===== src/rtl/imm_gen_pipe.sv =====
// imm_gen_pipe: pipelined immediate generator with a 2-entry output buffer.
// Optional IMMGEN_ERR_EN adds a per-entry err output for illegal formats.
module imm_gen_pipe #(
    parameter int XLEN        = 32,
    parameter int AUTO_DECODE = 0,
    parameter int TAG_W       = 8
) (
    input  logic             clk,
    input  logic             rst_n,
    input  logic             flush,
    input  logic             in_valid,
    output logic             in_ready,
    input  logic [31:0]      instr,
    input  logic [2:0]       imm_src,
    input  logic [TAG_W-1:0] in_tag,
    output logic             out_valid,
    input  logic             out_ready,
    output logic [XLEN-1:0]  imm,
    output logic [2:0]       out_src,
    output logic [TAG_W-1:0] out_tag
`ifdef IMMGEN_ERR_EN
    , output logic           err
`endif
);
    logic [6:0]      opc;
    logic [2:0]      f3;
    logic [2:0]      dec_src;
    logic [2:0]      src;
    logic            sh5;
    logic [XLEN-1:0] imm_w;
    logic            push;
    logic            pop;
    logic [1:0]      count_q, count_d;
    logic            wr_ptr_q, wr_ptr_d;
    logic            rd_ptr_q, rd_ptr_d;
    logic [XLEN-1:0] imm_q [2];
    logic [XLEN-1:0] imm_d [2];
    logic [2:0]      src_q [2];
    logic [2:0]      src_d [2];
    logic [TAG_W-1:0] tag_q [2];
    logic [TAG_W-1:0] tag_d [2];
`ifdef IMMGEN_ERR_EN
    logic            err_w;
    logic            err_q [2];
    logic            err_d [2];
`endif

    assign opc = instr[6:0];
    assign f3  = instr[14:12];

    always_comb begin
        dec_src = 3'b111;
        case (opc)
            7'b0000011, 7'b1100111: dec_src = 3'b000;
            7'b0010011:             dec_src = (f3[1:0] == 2'b01) ? 3'b110 : 3'b000;
            7'b0011011:             dec_src = (XLEN != 64) ? 3'b111 : (f3[1:0] == 2'b01) ? 3'b110 : 3'b000;
            7'b1110011:             dec_src = f3[2] ? 3'b101 : 3'b000;
            7'b0100011:             dec_src = 3'b001;
            7'b1100011:             dec_src = 3'b010;
            7'b1101111:             dec_src = 3'b011;
            7'b0110111, 7'b0010111: dec_src = 3'b100;
            default:                dec_src = 3'b111;
        endcase
    end

    assign src = (AUTO_DECODE != 0) ? dec_src : imm_src;
    // RV64 word shifts (OP-IMM-32) only carry a 5-bit shamt
    assign sh5 = (XLEN == 32) || ((AUTO_DECODE != 0) && opc == 7'b0011011);

    always_comb begin
        imm_w = '0;
        case (src)
            3'b000:  imm_w = XLEN'($signed(instr[31:20]));
            3'b001:  imm_w = XLEN'($signed({instr[31:25], instr[11:7]}));
            3'b010:  imm_w = XLEN'($signed({instr[31], instr[7], instr[30:25], instr[11:8], 1'b0}));
            3'b011:  imm_w = XLEN'($signed({instr[31], instr[19:12], instr[20], instr[30:21], 1'b0}));
            3'b100:  imm_w = XLEN'($signed({instr[31:12], 12'b0}));
            3'b101:  imm_w = XLEN'(instr[19:15]);
            3'b110:  imm_w = sh5 ? XLEN'(instr[24:20]) : XLEN'(instr[25:20]);
            default: imm_w = '0;
        endcase
    end

`ifdef IMMGEN_ERR_EN
    assign err_w = (src == 3'b111) ||
                   ((AUTO_DECODE == 0) && (XLEN == 32) && imm_src == 3'b110 && instr[25]);
`endif

    assign in_ready  = count_q != 2'd2;
    assign out_valid = count_q != 2'd0;
    assign push      = in_valid && in_ready;
    assign pop       = out_valid && out_ready;

    always_comb begin
        count_d  = count_q;
        wr_ptr_d = wr_ptr_q;
        rd_ptr_d = rd_ptr_q;
        imm_d    = imm_q;
        src_d    = src_q;
        tag_d    = tag_q;
`ifdef IMMGEN_ERR_EN
        err_d    = err_q;
`endif
        if (flush) begin
            count_d  = 2'd0;
            wr_ptr_d = 1'b0;
            rd_ptr_d = 1'b0;
        end else begin
            if (push) begin
                imm_d[wr_ptr_q] = imm_w;
                src_d[wr_ptr_q] = src;
                tag_d[wr_ptr_q] = in_tag;
`ifdef IMMGEN_ERR_EN
                err_d[wr_ptr_q] = err_w;
`endif
                wr_ptr_d = ~wr_ptr_q;
            end
            if (pop)
                rd_ptr_d = ~rd_ptr_q;
            count_d = count_q + 2'(push) - 2'(pop);
        end
    end

    always_ff @(posedge clk or negedge rst_n) begin
        if (!rst_n) begin
            count_q  <= '0;
            wr_ptr_q <= 1'b0;
            rd_ptr_q <= 1'b0;
            imm_q    <= '{default: '0};
            src_q    <= '{default: '0};
            tag_q    <= '{default: '0};
`ifdef IMMGEN_ERR_EN
            err_q    <= '{default: '0};
`endif
        end else begin
            count_q  <= count_d;
            wr_ptr_q <= wr_ptr_d;
            rd_ptr_q <= rd_ptr_d;
            imm_q    <= imm_d;
            src_q    <= src_d;
            tag_q    <= tag_d;
`ifdef IMMGEN_ERR_EN
            err_q    <= err_d;
`endif
        end
    end

    assign imm     = imm_q[rd_ptr_q];
    assign out_src = src_q[rd_ptr_q];
    assign out_tag = tag_q[rd_ptr_q];
`ifdef IMMGEN_ERR_EN
    assign err     = err_q[rd_ptr_q];
`endif
endmodule


===== config.mk =====
export PLATFORM = ihp-sg13g2
export DESIGN_NAME = imm_gen_pipe
export DESIGN_NICKNAME = d
export VERILOG_FILES = /design/src/rtl/imm_gen_pipe.sv
export SDC_FILE = /design/constraint.sdc
export NUM_CORES = 1
export LEC_CHECK = 0
export ABC_AREA = 0
export BUFFER_PORTS_ARGS = -buffer_cell sg13g2_buf_2
export CAP_MARGIN = 10
export CORE_MARGIN = 20
export CORE_UTILIZATION = 60
export DETAILED_ROUTE_END_ITERATION = 12
export PLACE_DENSITY = 0.95
export REMOVE_ABC_BUFFERS = 1
export SYNTH_ARGS = -nofsm -noshare
export SYNTH_HDL_FRONTEND = slang
export SYNTH_SLANG_ARGS = --single-unit

===== constraint.sdc =====
create_clock -name clk -period 1.81 [get_ports clk]
set_input_delay 0.0905 -clock clk [delete_from_list [all_inputs] [get_ports clk]]
set_output_delay 0.0905 -clock clk [all_outputs]
set_load 0.005 [all_outputs]

# Word level (Yosys, flattened, before mapping)
# Cells that the tools add are included.
[op_classes]
n_addsub = 2
n_mul = 0
n_div = 0
order_cmp = 3
n_eq_ne = 7
shifts = 0
mux = 24
n_bitwise = 5
n_reduce_logical = 8
[ops]
columns = ["operator", "n"]
rows = [
  ["32-bit one-hot mux with 7 select lines", 1],
  ["32-bit 2-to-1 mux", 4],
  ["64-bit bitwise mux", 1],
  ["32-bit demux with 1-bit select", 1],
  ["8-bit 2-to-1 mux", 4],
  ["16-bit bitwise mux", 1],
  ["3-bit 2-to-1 mux", 4],
  ["3-bit == test, second input constant", 3],
  ["8-bit demux with 1-bit select", 1],
  ["6-bit bitwise mux", 1],
  ["3-bit by 2-bit == test with 1-bit output, second input constant", 2],
  ["2-bit nonzero test", 3],
  ["2-bit greater-or-equal comparator, second input constant", 2],
  ["1-bit 2-to-1 mux", 4],
  ["1-bit inverter with 2-bit output", 2],
  ["3-bit demux with 1-bit select", 1],
  ["3-bit by 1-bit == test with 1-bit output, second input constant", 1],
  ["1-bit logical AND", 3],
  ["3-bit logical NOT", 1],
  ["1-bit inverter", 3],
  ["2-bit by 1-bit adder with 2-bit output", 1],
  ["2-bit by 1-bit < comparator with 1-bit output, second input constant", 1],
  ["2-bit 2-to-1 mux", 1],
  ["2-bit inequality test, second input constant", 1],
  ["other kinds (2)", 2],
]
[totals]
register_bits = 90
latch_bits = 0
mem_bits_rw = 0
romBits = 0
inputBits = 48
output_inout_bits = 45
word_cells = 58
n_memories = 0

# Longest topological paths before layout
# Gate-level depths: netlist of run 1.
[depth]
ltp_word = 6
mapped_depth = 7
depth_no_buf = 4

# Least setup slack after synthesis of run 1
# OpenSTA, ideal clock, no wires.
[synth_path]
path_type = "input-to-reg"
from = "in imm_src[1]"
to = "reg imm_q[1] in the netlist's numbering"
setup_time_ns = 0.126
t_arrival_ns = 0.795
required_time_ns = 1.684
slack_ns = 0.890
cell_stages = 5
n_path_buf = 1
path_cell_list = "buf_8 xor2_1 mux2_1 a221oi_1 o21ai_1"
[synth_between]
elab_chain_len = 3
word_cells_on_any_way = 9
cone_classes = "eq/ne (6); mux (2); reduce/logical (1)"
[synth_rtl]
columns = ["item", "line_no", "rtl"]
rows = [
  ["start: declaration", "14", "input logic [2:0] imm_src,"],
  ["3-bit == test, or another cell as far along", "72", "case (src)"],
  ["32-bit one-hot mux with 7 select lines (*)", "72", ""],
  ["64-bit bitwise mux (*)", "110", "imm_d[wr_ptr_q] = imm_w;"],
  ["end signal: assignment", "139", "imm_q <= imm_d;"],
  ["end: declaration", "36", "logic [XLEN-1:0] imm_q [2];"],
]
# Mark *: on every way between the ends. The rest lies on a longest branch, timed or not.
# A chain may end at the register's enable or synchronous reset.

# Worst setup path in the final report of run 1
[layout_path]
from = "reg rd_ptr_q"
to = "out imm[23]"
[layout_between]
elab_chain_len = 4
[layout_rtl]
columns = ["item", "line_no", "rtl"]
rows = [
  ["start: declaration", "35", "logic rd_ptr_q, rd_ptr_d;"],
  ["start signal: assignment", "138", "rd_ptr_q <= rd_ptr_d;"],
  ["1-bit inverter with 2-bit output (not written as such)", "148", "assign imm = imm_q[rd_ptr_q];"],
  ["32-bit 2-to-1 mux (not written as such) (3 in series)", "148", ""],
  ["end: declaration", "18", "output logic [XLEN-1:0] imm,"],
]
# No other way between the ends. The select of a mux whose other input is x is not followed.

==> results.yml, run 1 <==
route:
  drt-total-wl_mm: 15.7
  final_antenna_net_count: 0
  dr.pass1.iters: 4
  vias_per_cell: 6.34
  drc_errors: 0
  drt_iter0_markers: 150
  drt-wirelength-per-cell_um: 27.3
  vias: 3641
finish:
  fin_nets: 618
  finalNonFillerCells: 574
  area_growth_pct: 18.9
  fin_area_um2: 9610
  drive_gt1_frac: 0.193
  antenna_cells: 0
yosys:
  ys_seq_area_frac: 0.545
  synth_comb_area_leader: "multiplexers"
  ys_types: 26
  yosys.area.top_type: "dfrbpq_1"
  synth_xor_area_frac: 0.00539
  synthCells: 428
  synth_compound_area_frac: 0.101
  synthTopCellsByArea: "dfrbpq_1 55%, mux2_1 16%, o21ai_1 7.4%"
  yosysWarningCount: 1
  syn-cell-area_um2: 8080
  ys_ff_latch: 90
  synthSimpleGateAreaFrac: 0.134
  syn-mean-instance-area_um2: 18.9
  yosysTopAreaCellShare: 0.545
  muxShareOfSynthArea: 0.159
global_routing:
  grt_pass1_wl_mm: 24.6
  grt_max_degree: 17
  first_global_vias: 3696
  overflow: 0
  antenna_found_initial: 0
  grt_util_all_layers: 0.0895
critical_path:
  critPathMaxFanout: 8
  crit_path_end_kind: "output pin"
  arrival_ns: 1.33
  r2r-end: "tag_q[0]"
  start_kind: "flop"
  cp_common_cell: "buf_1"
  worst-r2r-setup-slack_ns: 0.53
  required_ns: 1.72
  critPathMaxStageDelay_ns: 0.27
  crit_path_cell_trace: "buf_1, buf_1, mux2_1, buf_2"
  r2r_cells: 6
  cp_num_buf_inv: 3
  critPathTopFamily: "buffers and inverters"
  worstSetupPathType: "reg -> out"
  rr_startpoint: "count_q[0]"
  slowest_stage: "dfrbpq_1"
die:
  fp.dieW_um: 156
  start_util: 0.616
  fp.dieH_um: 156
  ioPinCount: 93
  die-area_um2: 24400
  taps: 0
  core_um2: 13100
  fp-row-count: 30
power:
  power_leakage_nw: 289
  totalPowerFinal_mw: 5.45
  powerDensity_nw_per_um2: 567
  ir_worst_vdd_mv: 6.07
hold_path:
  hp-class: "in -> reg"
  whs_path_depth: 3
  hp-start: "out_ready"
  hold_path_end: "count_q[1]"
cts:
  clockRootBuffer: "buf_4"
  cts_setup_buffers: 0
  htreeDepth: 4
  clock-sinks: 90
  clk_latency_ns: 0.33
  clock_path_buffers: 2
  clk_pin_slew_worst_paths_ns: 0.04
  cts_tree: "done"
  cts_buffers: 17
timing:
  finalCriticalPeriod_ns: 1.42
  hold_viol_final: 0
  worst_pin_slew_ns: 0.304
  fin_crit_sh: 0.786
  drv_slew: 0
  holdWs_ns: 0.0155
  rsz0062_at_grt: "false"
  finClkSkew_ns: 0.00377
  setup_viol: 0
  fmax_ghz: 0.703
  drv_fanout: 1
  max-slew-margin-rel: 0.879
placed_design:
  place.port_buffers: 85
  dpl.cell_count: 533
  place_congestion: 0.522
  placed_cell_area_um2: 8890
  dp_hpwl_mm: 12.2
status:
  outcome: "finished, violations left"
  violations: "max-fanout violations"
flow_run:
  drv_cap: 0
[cell type report]
type | count | area [um2]
Clock buffer | 17 | 392
Inverter | 10 | 54.4
Sequential cell | 90 | 4410
Multi-Input combinational cell | 293 | 3240
Clock inverter | 6 | 32.7
Timing Repair Buffer | 158 | 1480
Fill cell | 575 | 3510
[metrics by stage]
stage / setup TNS (ns) / util / setup slack [ns]
2_1_floorplan: -43.82 / - / -0.551
3_3_place_gp: 0 / 0.678 / 0.600
3_5_place_dp: 0 / 0.678 / 0.558
4_1_cts: 0 / 0.733 / 0.348
5_1_grt: 0 / 0.733 / 0.274
6_report: 0 / 0.733 / 0.387
[kinds of logic after synthesis]
family	after synthesis
DFF	90
muxes	71
and+or+nand+nor	132
buffers and inverters	45
xor gates and xnor gates	3
AOI/OAI and AO/OA	87
[layout by cell type (no fill, tap or decap), drive strengths merged]
master,instances
dlygate4sd3,18
nand3b,1
nor3,18
xor2,3
o21ai,66
inv,16
or2,1
a221oi,5
nor2b,5
a21oi,15
nand2,76
buf,157
nor4,8
nand2b,4
and3,5
nor2,10
dfrbpq,90
a21o,1
nand3,2
and2,2
mux2,71
[cells in the mapped netlist]
cell type	number
a221oi_1	5
nor3_1	18
xor2_1	3
buf_8	2
o21ai_1	66
dfrbpq_1	90
buf_16	1
a21o_1	1
inv_1	10
a21oi_1	15
nand2b_1	3
nand3_1	2
buf_1	12
nor2_1	9
and2_1	2
nor4_1	8
nand2b_2	1
buf_4	4
nor2b_1	5
nand2_1	76
mux2_1	71
nor2_2	1
or2_1	1
buf_2	16
and3_1	5
nand3b_1	1
[timing repair]
item / CTS / global route
hold buffers: 18 / 0
hold endpoints to repair: 39 / 0
resized for setup: 0 / 0
[worst max-delay path by stage]
stage / end / slack (ns) / cells past startpoint / startpoint
after floorplan: imm_q[0] / -0.55 / 3 / count_q[0]
after global placement: tag_q[0] / 0.60 / 6 / count_q[0]
after detailed placement: tag_q[2] / 0.56 / 6 / count_q[0]
after CTS: imm[23] / 0.35 / 4 / rd_ptr_q
after global routing: imm[23] / 0.27 / 4 / rd_ptr_q
final: imm[23] / 0.39 / 4 / rd_ptr_q
[metal layers]
metal,wire (um),vias up,track usage
Metal5,4,-,0
Metal4,620,2,0.00344
Metal3,6670,106,0.132
Metal2,8390,1688,0.237
Metal1,-,1845,-
[report_power, final]
part           internal (mW)  switching (mW)
Sequential              3.28           0.150
Combinational          0.462           0.380
Clock                  0.676           0.501
Total                   4.42            1.03
[worst register-to-register path, stage by stage (launching register included)]
cell,delay (ns)
dfrbpq_1,0.20
nand2b_2,0.15
nand3_1,0.08
buf_4,0.13
buf_1,0.17
buf_1,0.23
mux2_1,0.21
[state kept, by name, indices dropped and copies added (netlist names)]
signal,flops
count_q,2
tag_q,16
wr_ptr_q,1
imm_q,64
rd_ptr_q,1
src_q,6
Power figures use the tool's default switching activity.
==> run 2, diff against run 1 <==
--- a/config.mk
+++ b/config.mk
@@ -9,9 +9,9 @@
 export BUFFER_PORTS_ARGS = -buffer_cell sg13g2_buf_2
 export CAP_MARGIN = 10
 export CORE_MARGIN = 20
-export CORE_UTILIZATION = 60
+export CORE_UTILIZATION = 50
 export DETAILED_ROUTE_END_ITERATION = 12
-export PLACE_DENSITY = 0.95
+export PLACE_DENSITY = 0.85
 export REMOVE_ABC_BUFFERS = 1
 export SYNTH_ARGS = -nofsm -noshare
 export SYNTH_HDL_FRONTEND = slang
==> constraint.sdc (replaced) <==
create_clock -name clk -period 1.3 [get_ports clk]
set_input_delay 0.065 -clock clk [delete_from_list [all_inputs] [get_ports clk]]
set_output_delay 0.065 -clock clk [all_outputs]
set_load 0.005 [all_outputs]
==> run 2 against run 1 <==
The run still ends with max-fanout violations unresolved. Global-route usage fell by 1.1 points. Sequential share of layout area fell by 1.1 points. Sequential power rose by 39%. Wire length rose by 4.9%. Flip-flop and latch count did not move. Largest cell class unchanged. Highest routed layer unchanged.
==> results.yml, run 2 (synthesis gave the netlist of run 1 again) <==
finish:
  final_common_cell: "buf_2"
  antenna_cells: 0
  mostFrequentLayoutCells: "94 x buf_2, 89 x dfrbpq_1, 76 x nand2_1, 71 x mux2_1, 66 x o21ai_1"
  area_growth_pct: 21.8
  drive_gt1_frac: 0.202
  top_register: "imm_q"
  fin_area_um2: 9840
  top_regs: "imm_q (64), tag_q (16), src_q (6)"
  fin_nets: 633
  largest_register_ffs: 64
route:
  vias: 3694
  dr.pass1.iters: 4
  drt_iter0_markers: 178
  drc_errors: 0
  final_antenna_net_count: 0
  drt-total-wl_mm: 16.5
  drt-wirelength-per-cell_um: 27.9
  vias_per_cell: 6.27
critical_path:
  start_kind: "flop"
  slowest_stage: "dfrbpq_2"
  arrival_ns: 1.11
  cp_num_buf_inv: 3
  cp_common_cell: "buf_2"
  critPathMaxStageDelay_ns: 0.24
  crit_path_cell_trace: "buf_8, buf_2, mux2_1, buf_2"
  rr_startpoint: "count_q[0]"
  critPathTopFamily: "buffers and inverters"
  crit_path_end_kind: "output pin"
  crit_start: "rd_ptr_q"
  worstSetupPathType: "reg -> out"
  required_ns: 1.24
  critPathMaxFanout: 7
cts:
  cts_tree: "done"
  clk_pin_slew_worst_paths_ns: 0.04
  clockRootBuffer: "buf_4"
  cts_buffers: 17
  htreeDepth: 4
  cts_setup_buffers: 0
  clock-sinks: 90
  clk_latency_ns: 0.33
  clock_path_buffers: 2
die:
  core_um2: 15300
  fp-row-count: 32
  die-area_um2: 27900
  fp.dieW_um: 167
  start_util: 0.527
  taps: 0
  fp.dieH_um: 167
  ioPinCount: 93
placed_design:
  place.port_buffers: 85
  pre_cts_slack_ns: 0.162
  placed_cell_area_um2: 9020
  dp_hpwl_mm: 12.6
  place_congestion: 0.521
hold_path:
  hp-class: "in -> reg"
  hp-start: "instr[20]"
timing:
  holdWs_ns: 0.0269
  finalCriticalPeriod_ns: 1.18
  setup_viol: 0
  drv_slew: 0
  rsz0062_at_grt: "false"
  fmax_ghz: 0.848
  setup_tns_ns: 0
  finClkSkew_ns: 0.00301
  worst_pin_slew_ns: 0.310
  hold_viol_final: 0
  max-slew-margin-rel: 0.877
  fin_crit_sh: 0.907
  setup_slack_ns: 0.120
  drv_fanout: 1
global_routing:
  first_global_vias: 3807
  grt_pass1_wl_mm: 25.4
  overflow: 0
  grt_max_degree: 17
  antenna_found_initial: 0
  grt_util_all_layers: 0.0785
flow_run:
  drv_cap: 0
status:
  violations: "max-fanout violations"
  outcome: "finished, violations left"
power:
  powerDensity_nw_per_um2: 775
  power_leakage_nw: 411
  ir_worst_vdd_mv: 7.02
  totalPowerFinal_mw: 7.63
[run 2: cell count changes in the layout (fill, tap and decap cells not counted)]
| cell | before | now |
|---|---|---|
| buf_1 | 48 | 50 |
| buf_2 | 91 | 94 |
| buf_8 | 16 | 20 |
| dfrbpq_2 | 0 | 1 |
| dfrbpq_1 | 90 | 89 |
| dlygate4sd3_1 | 18 | 24 |
[run 2: power by group]
| group | switching (mW) | internal (mW) | total [mW] |
|---|---|---|---|
| logic | 0.544 | 0.670 | 1.21 |
| registers | 0.204 | 4.57 | 4.77 |
| clock network | 0.703 | 0.941 | 1.64 |
| total | 1.45 | 6.18 | 7.63 |
[run 2: layout make-up]
type | instances | area (um2)
clock buffers | 17 | 392
clock inverters | 6 | 32.7
fillers | 758 | 5480
inverters | 10 | 54.4
multi-input cells | 293 | 3240
flip-flops and latches | 90 | 4410
repair buffers | 173 | 1720
[run 2: worst paths after layout]
path | endpoint | slack [ns] | cells past startpoint
hold / removal | imm_q[52] | 0.03 | 3
min in group asynchronous | imm_q[1] | 0.09 | 2
max in group asynchronous | imm_q[53] | 0.91 | 3
setup / recovery | imm[0] | 0.12 | 4
hold reg to reg | src_q[5] | 0.28 | 2
setup reg to reg | imm_q[16] | 0.15 | 6
[run 2: through the flow]
| step | utilization | std cells |
|---|---|---|
| final | 0.642 | 589 |
| after global routing | 0.642 | 589 |
| after CTS | 0.641 | 588 |
| after detailed placement | 0.589 | 542 |
| after global placement | 0.589 | 542 |
| after floorplan | - | 393 |
[run 2: what timing repair did]
action	CTS	global route
hold buffers	23	1
endpoints found under the hold margin	50	1
resized for setup	0	3
endpoints found under the setup margin	0	32
[run 2: per-layer routing]
layer | up-vias | global-route usage | wire (um)
Metal1 | 1870 | - | -
Metal2 | 1708 | 0.201 | 8670
Metal3 | 114 | 0.122 | 7120
Metal4 | 2 | 0.000479 | 637
Metal5 | - | 0 | 28
[run 2: tightest hold or removal path: stages]
cell	delay, ns
buf_2	0.08
a21oi_1	0.10
o21ai_1	0.07
==> run 3, diff against run 2 <==
--- a/config.mk
+++ b/config.mk
@@ -8,10 +8,13 @@
 export ABC_AREA = 0
 export BUFFER_PORTS_ARGS = -buffer_cell sg13g2_buf_2
 export CAP_MARGIN = 10
+export CELL_PAD_IN_SITES_DETAIL_PLACEMENT = 1
+export CELL_PAD_IN_SITES_GLOBAL_PLACEMENT = 2
 export CORE_MARGIN = 20
-export CORE_UTILIZATION = 50
+export CORE_UTILIZATION = 34
+export CTS_CLUSTER_DIAMETER = 120
 export DETAILED_ROUTE_END_ITERATION = 12
-export PLACE_DENSITY = 0.85
+export PLACE_DENSITY = 0.84
 export REMOVE_ABC_BUFFERS = 1
 export SYNTH_ARGS = -nofsm -noshare
 export SYNTH_HDL_FRONTEND = slang
==> run 3 against run 2 <==
The flow still finishes with violations (max-fanout violations). Worst setup slack lost 0.0027 ns. Sequential share of layout area shrank 1.1 points. Maximum frequency shrank 0.23%. Worst hold slack lost 0.0048 ns. Power grew 14%. Critical path depth is the same. Cell area grew 2.5%. Via count shrank 2.8%. Largest cell class unchanged.
==> results.yml, run 3 (synthesis gave the netlist of run 1 again) <==
status:
  outcome: "finished, violations left"
  violations: "max-fanout violations"
power:
  power_leakage_nw: 842
  powerDensity_nw_per_um2: 862
  totalPowerFinal_mw: 8.70
  ir_worst_vdd_mv: 44.7
timing:
  max-slew-margin-rel: 0.867
  rsz0062_at_grt: "false"
  setup_viol: 0
  finalCriticalPeriod_ns: 1.18
  drv_fanout: 1
  fmax_ghz: 0.846
  hold_viol_final: 0
  fin_crit_sh: 0.909
  finClkSkew_ns: 0.00420
  worst_pin_slew_ns: 0.334
  drv_slew: 0
critical_path:
  critPathTopFamily: "buffers and inverters"
  cp_num_buf_inv: 3
  slowest_stage: "dfrbpq_2"
  crit_path_end_kind: "output pin"
  arrival_ns: 1.12
  critPathMaxStageDelay_ns: 0.26
  start_kind: "flop"
  worstSetupPathType: "reg -> out"
  required_ns: 1.24
  critPathMaxFanout: 8
  crit_path_cell_trace: "buf_8, buf_1, mux2_1, buf_2"
cts:
  clock_path_buffers: 2
  htreeDepth: 4
  cts_buffers: 17
  clockRootBuffer: "buf_8"
  clk_latency_ns: 0.30
  clock-sinks: 90
  cts_tree: "done"
  clk_pin_slew_worst_paths_ns: 0.03
finish:
  final_util: 0.435
  antenna_cells: 0
  drive_gt1_frac: 0.193
  largest_register_ffs: 64
  top_regs: "imm_q (64), tag_q (16), src_q (6)"
  top_register: "imm_q"
  regArea_um2: 4410
  area_growth_pct: 24.8
  fillCellCount: 1564
  multi_input_area_um2: 3240
  mostFrequentLayoutCells: "90 x buf_2, 89 x dfrbpq_1, 76 x nand2_1, 71 x mux2_1, 66 x o21ai_1"
  final_common_cell: "buf_2"
  fin_nets: 631
route:
  drt-total-wl_mm: 17.9
  drt_iter0_markers: 162
  highest_layer: "Metal4"
  drt-wirelength-per-cell_um: 30.4
  metal2_length_mm: 9.90
  vias: 3589
  wl_metal4_um: 125
  drc_errors: 0
  dr.pass1.iters: 4
  vias_per_cell: 6.11
  final_antenna_net_count: 0
  wl_metal3_mm: 7.82
die:
  fp.dieH_um: 194
  ioPinCount: 93
  start_util: 0.348
  fp-row-count: 40
  die-area_um2: 37700
  fp.dieW_um: 194
  taps: 0
  core_um2: 23200
global_routing:
  grt_util_all_layers: 0.0647
  first_global_vias: 3951
  grt_max_degree: 17
  antenna_found_initial: 0
  overflow: 0
  grt_pass1_wl_mm: 27.1
placed_design:
  place.port_buffers: 85
  place_congestion: 0.515
  dp_hpwl_mm: 13.7
flow_run:
  drv_cap: 0
hold_path:
  hp-class: "in -> reg"
==> run 3: where the power goes <==
| group | total (mW) | switching (mW) | internal, mW |
|---|---|---|---|
| Sequential | 4.78 | 0.206 | 4.58 |
| Clock | 2.72 | 0.864 | 1.85 |
| Combinational | 1.20 | 0.543 | 0.655 |
| Total | 8.70 | 1.61 | 7.09 |
==> run 3: repair_timing <==
item / 4_1_cts / 5_1_grt
endpoints found under the setup margin: 27 / 0
setup buffers: 0 / 0
hold endpoints to repair: 36 / 1
gates resized for setup: 1 / 0
hold buffers: 17 / 1
==> run 3: worst reg2reg max path: stages, from the launching register on <==
cell and delay [ns]:
dfrbpq_1 0.20, nand2b_2 0.16, nand3_1 0.09, buf_4 0.14, buf_1 0.13, buf_1 0.15
nand2_1 0.09, o21ai_1 0.04
==> run 3: cell type report <==
class	count	area share
inverter	10	0.00539
timing repair buffer	171	0.159
multi-input combinational	293	0.321
clock buffer	17	0.0742
clock inverter	6	0.00324
sequential	90	0.437
==> run 3: per-stage QoR <==
step                hold slack, ns  setup TNS (ns)  std cells  worst slack (ns)  area, um2
floorplan                    0.118          -87.17        393             -1.06       7700
detailed placement           0.232               0        546             0.173       9020
finish                      0.0221               0        587             0.118      10100
global placement             0.225               0        546             0.216       9020
CTS                        0.00712               0        586            0.0707      10100
global route               0.00385               0        587            0.0101      10100
==> run 3: path summary, 6_finish.rpt <==
kind                            start    endpoint  slack (ns)  depth (start not counted)
max in group asynchronous       rst_n   imm_q[57]        0.44                          4
min reg2reg                 imm_q[42]   imm_q[42]        0.28                          2
min in group asynchronous       rst_n   imm_q[63]        0.35                          2
max reg2reg                count_q[0]    imm_q[6]        0.17                          7
max                          rd_ptr_q  out_tag[0]        0.12                          4
min                          in_valid  count_q[0]        0.02                          3
==> run 3: per-layer routing <==
metal	vias to the layer above	track usage
Metal1	1867	-
Metal2	1700	0.163
Metal3	22	0.102
Metal4	0	0
Metal5	-	0
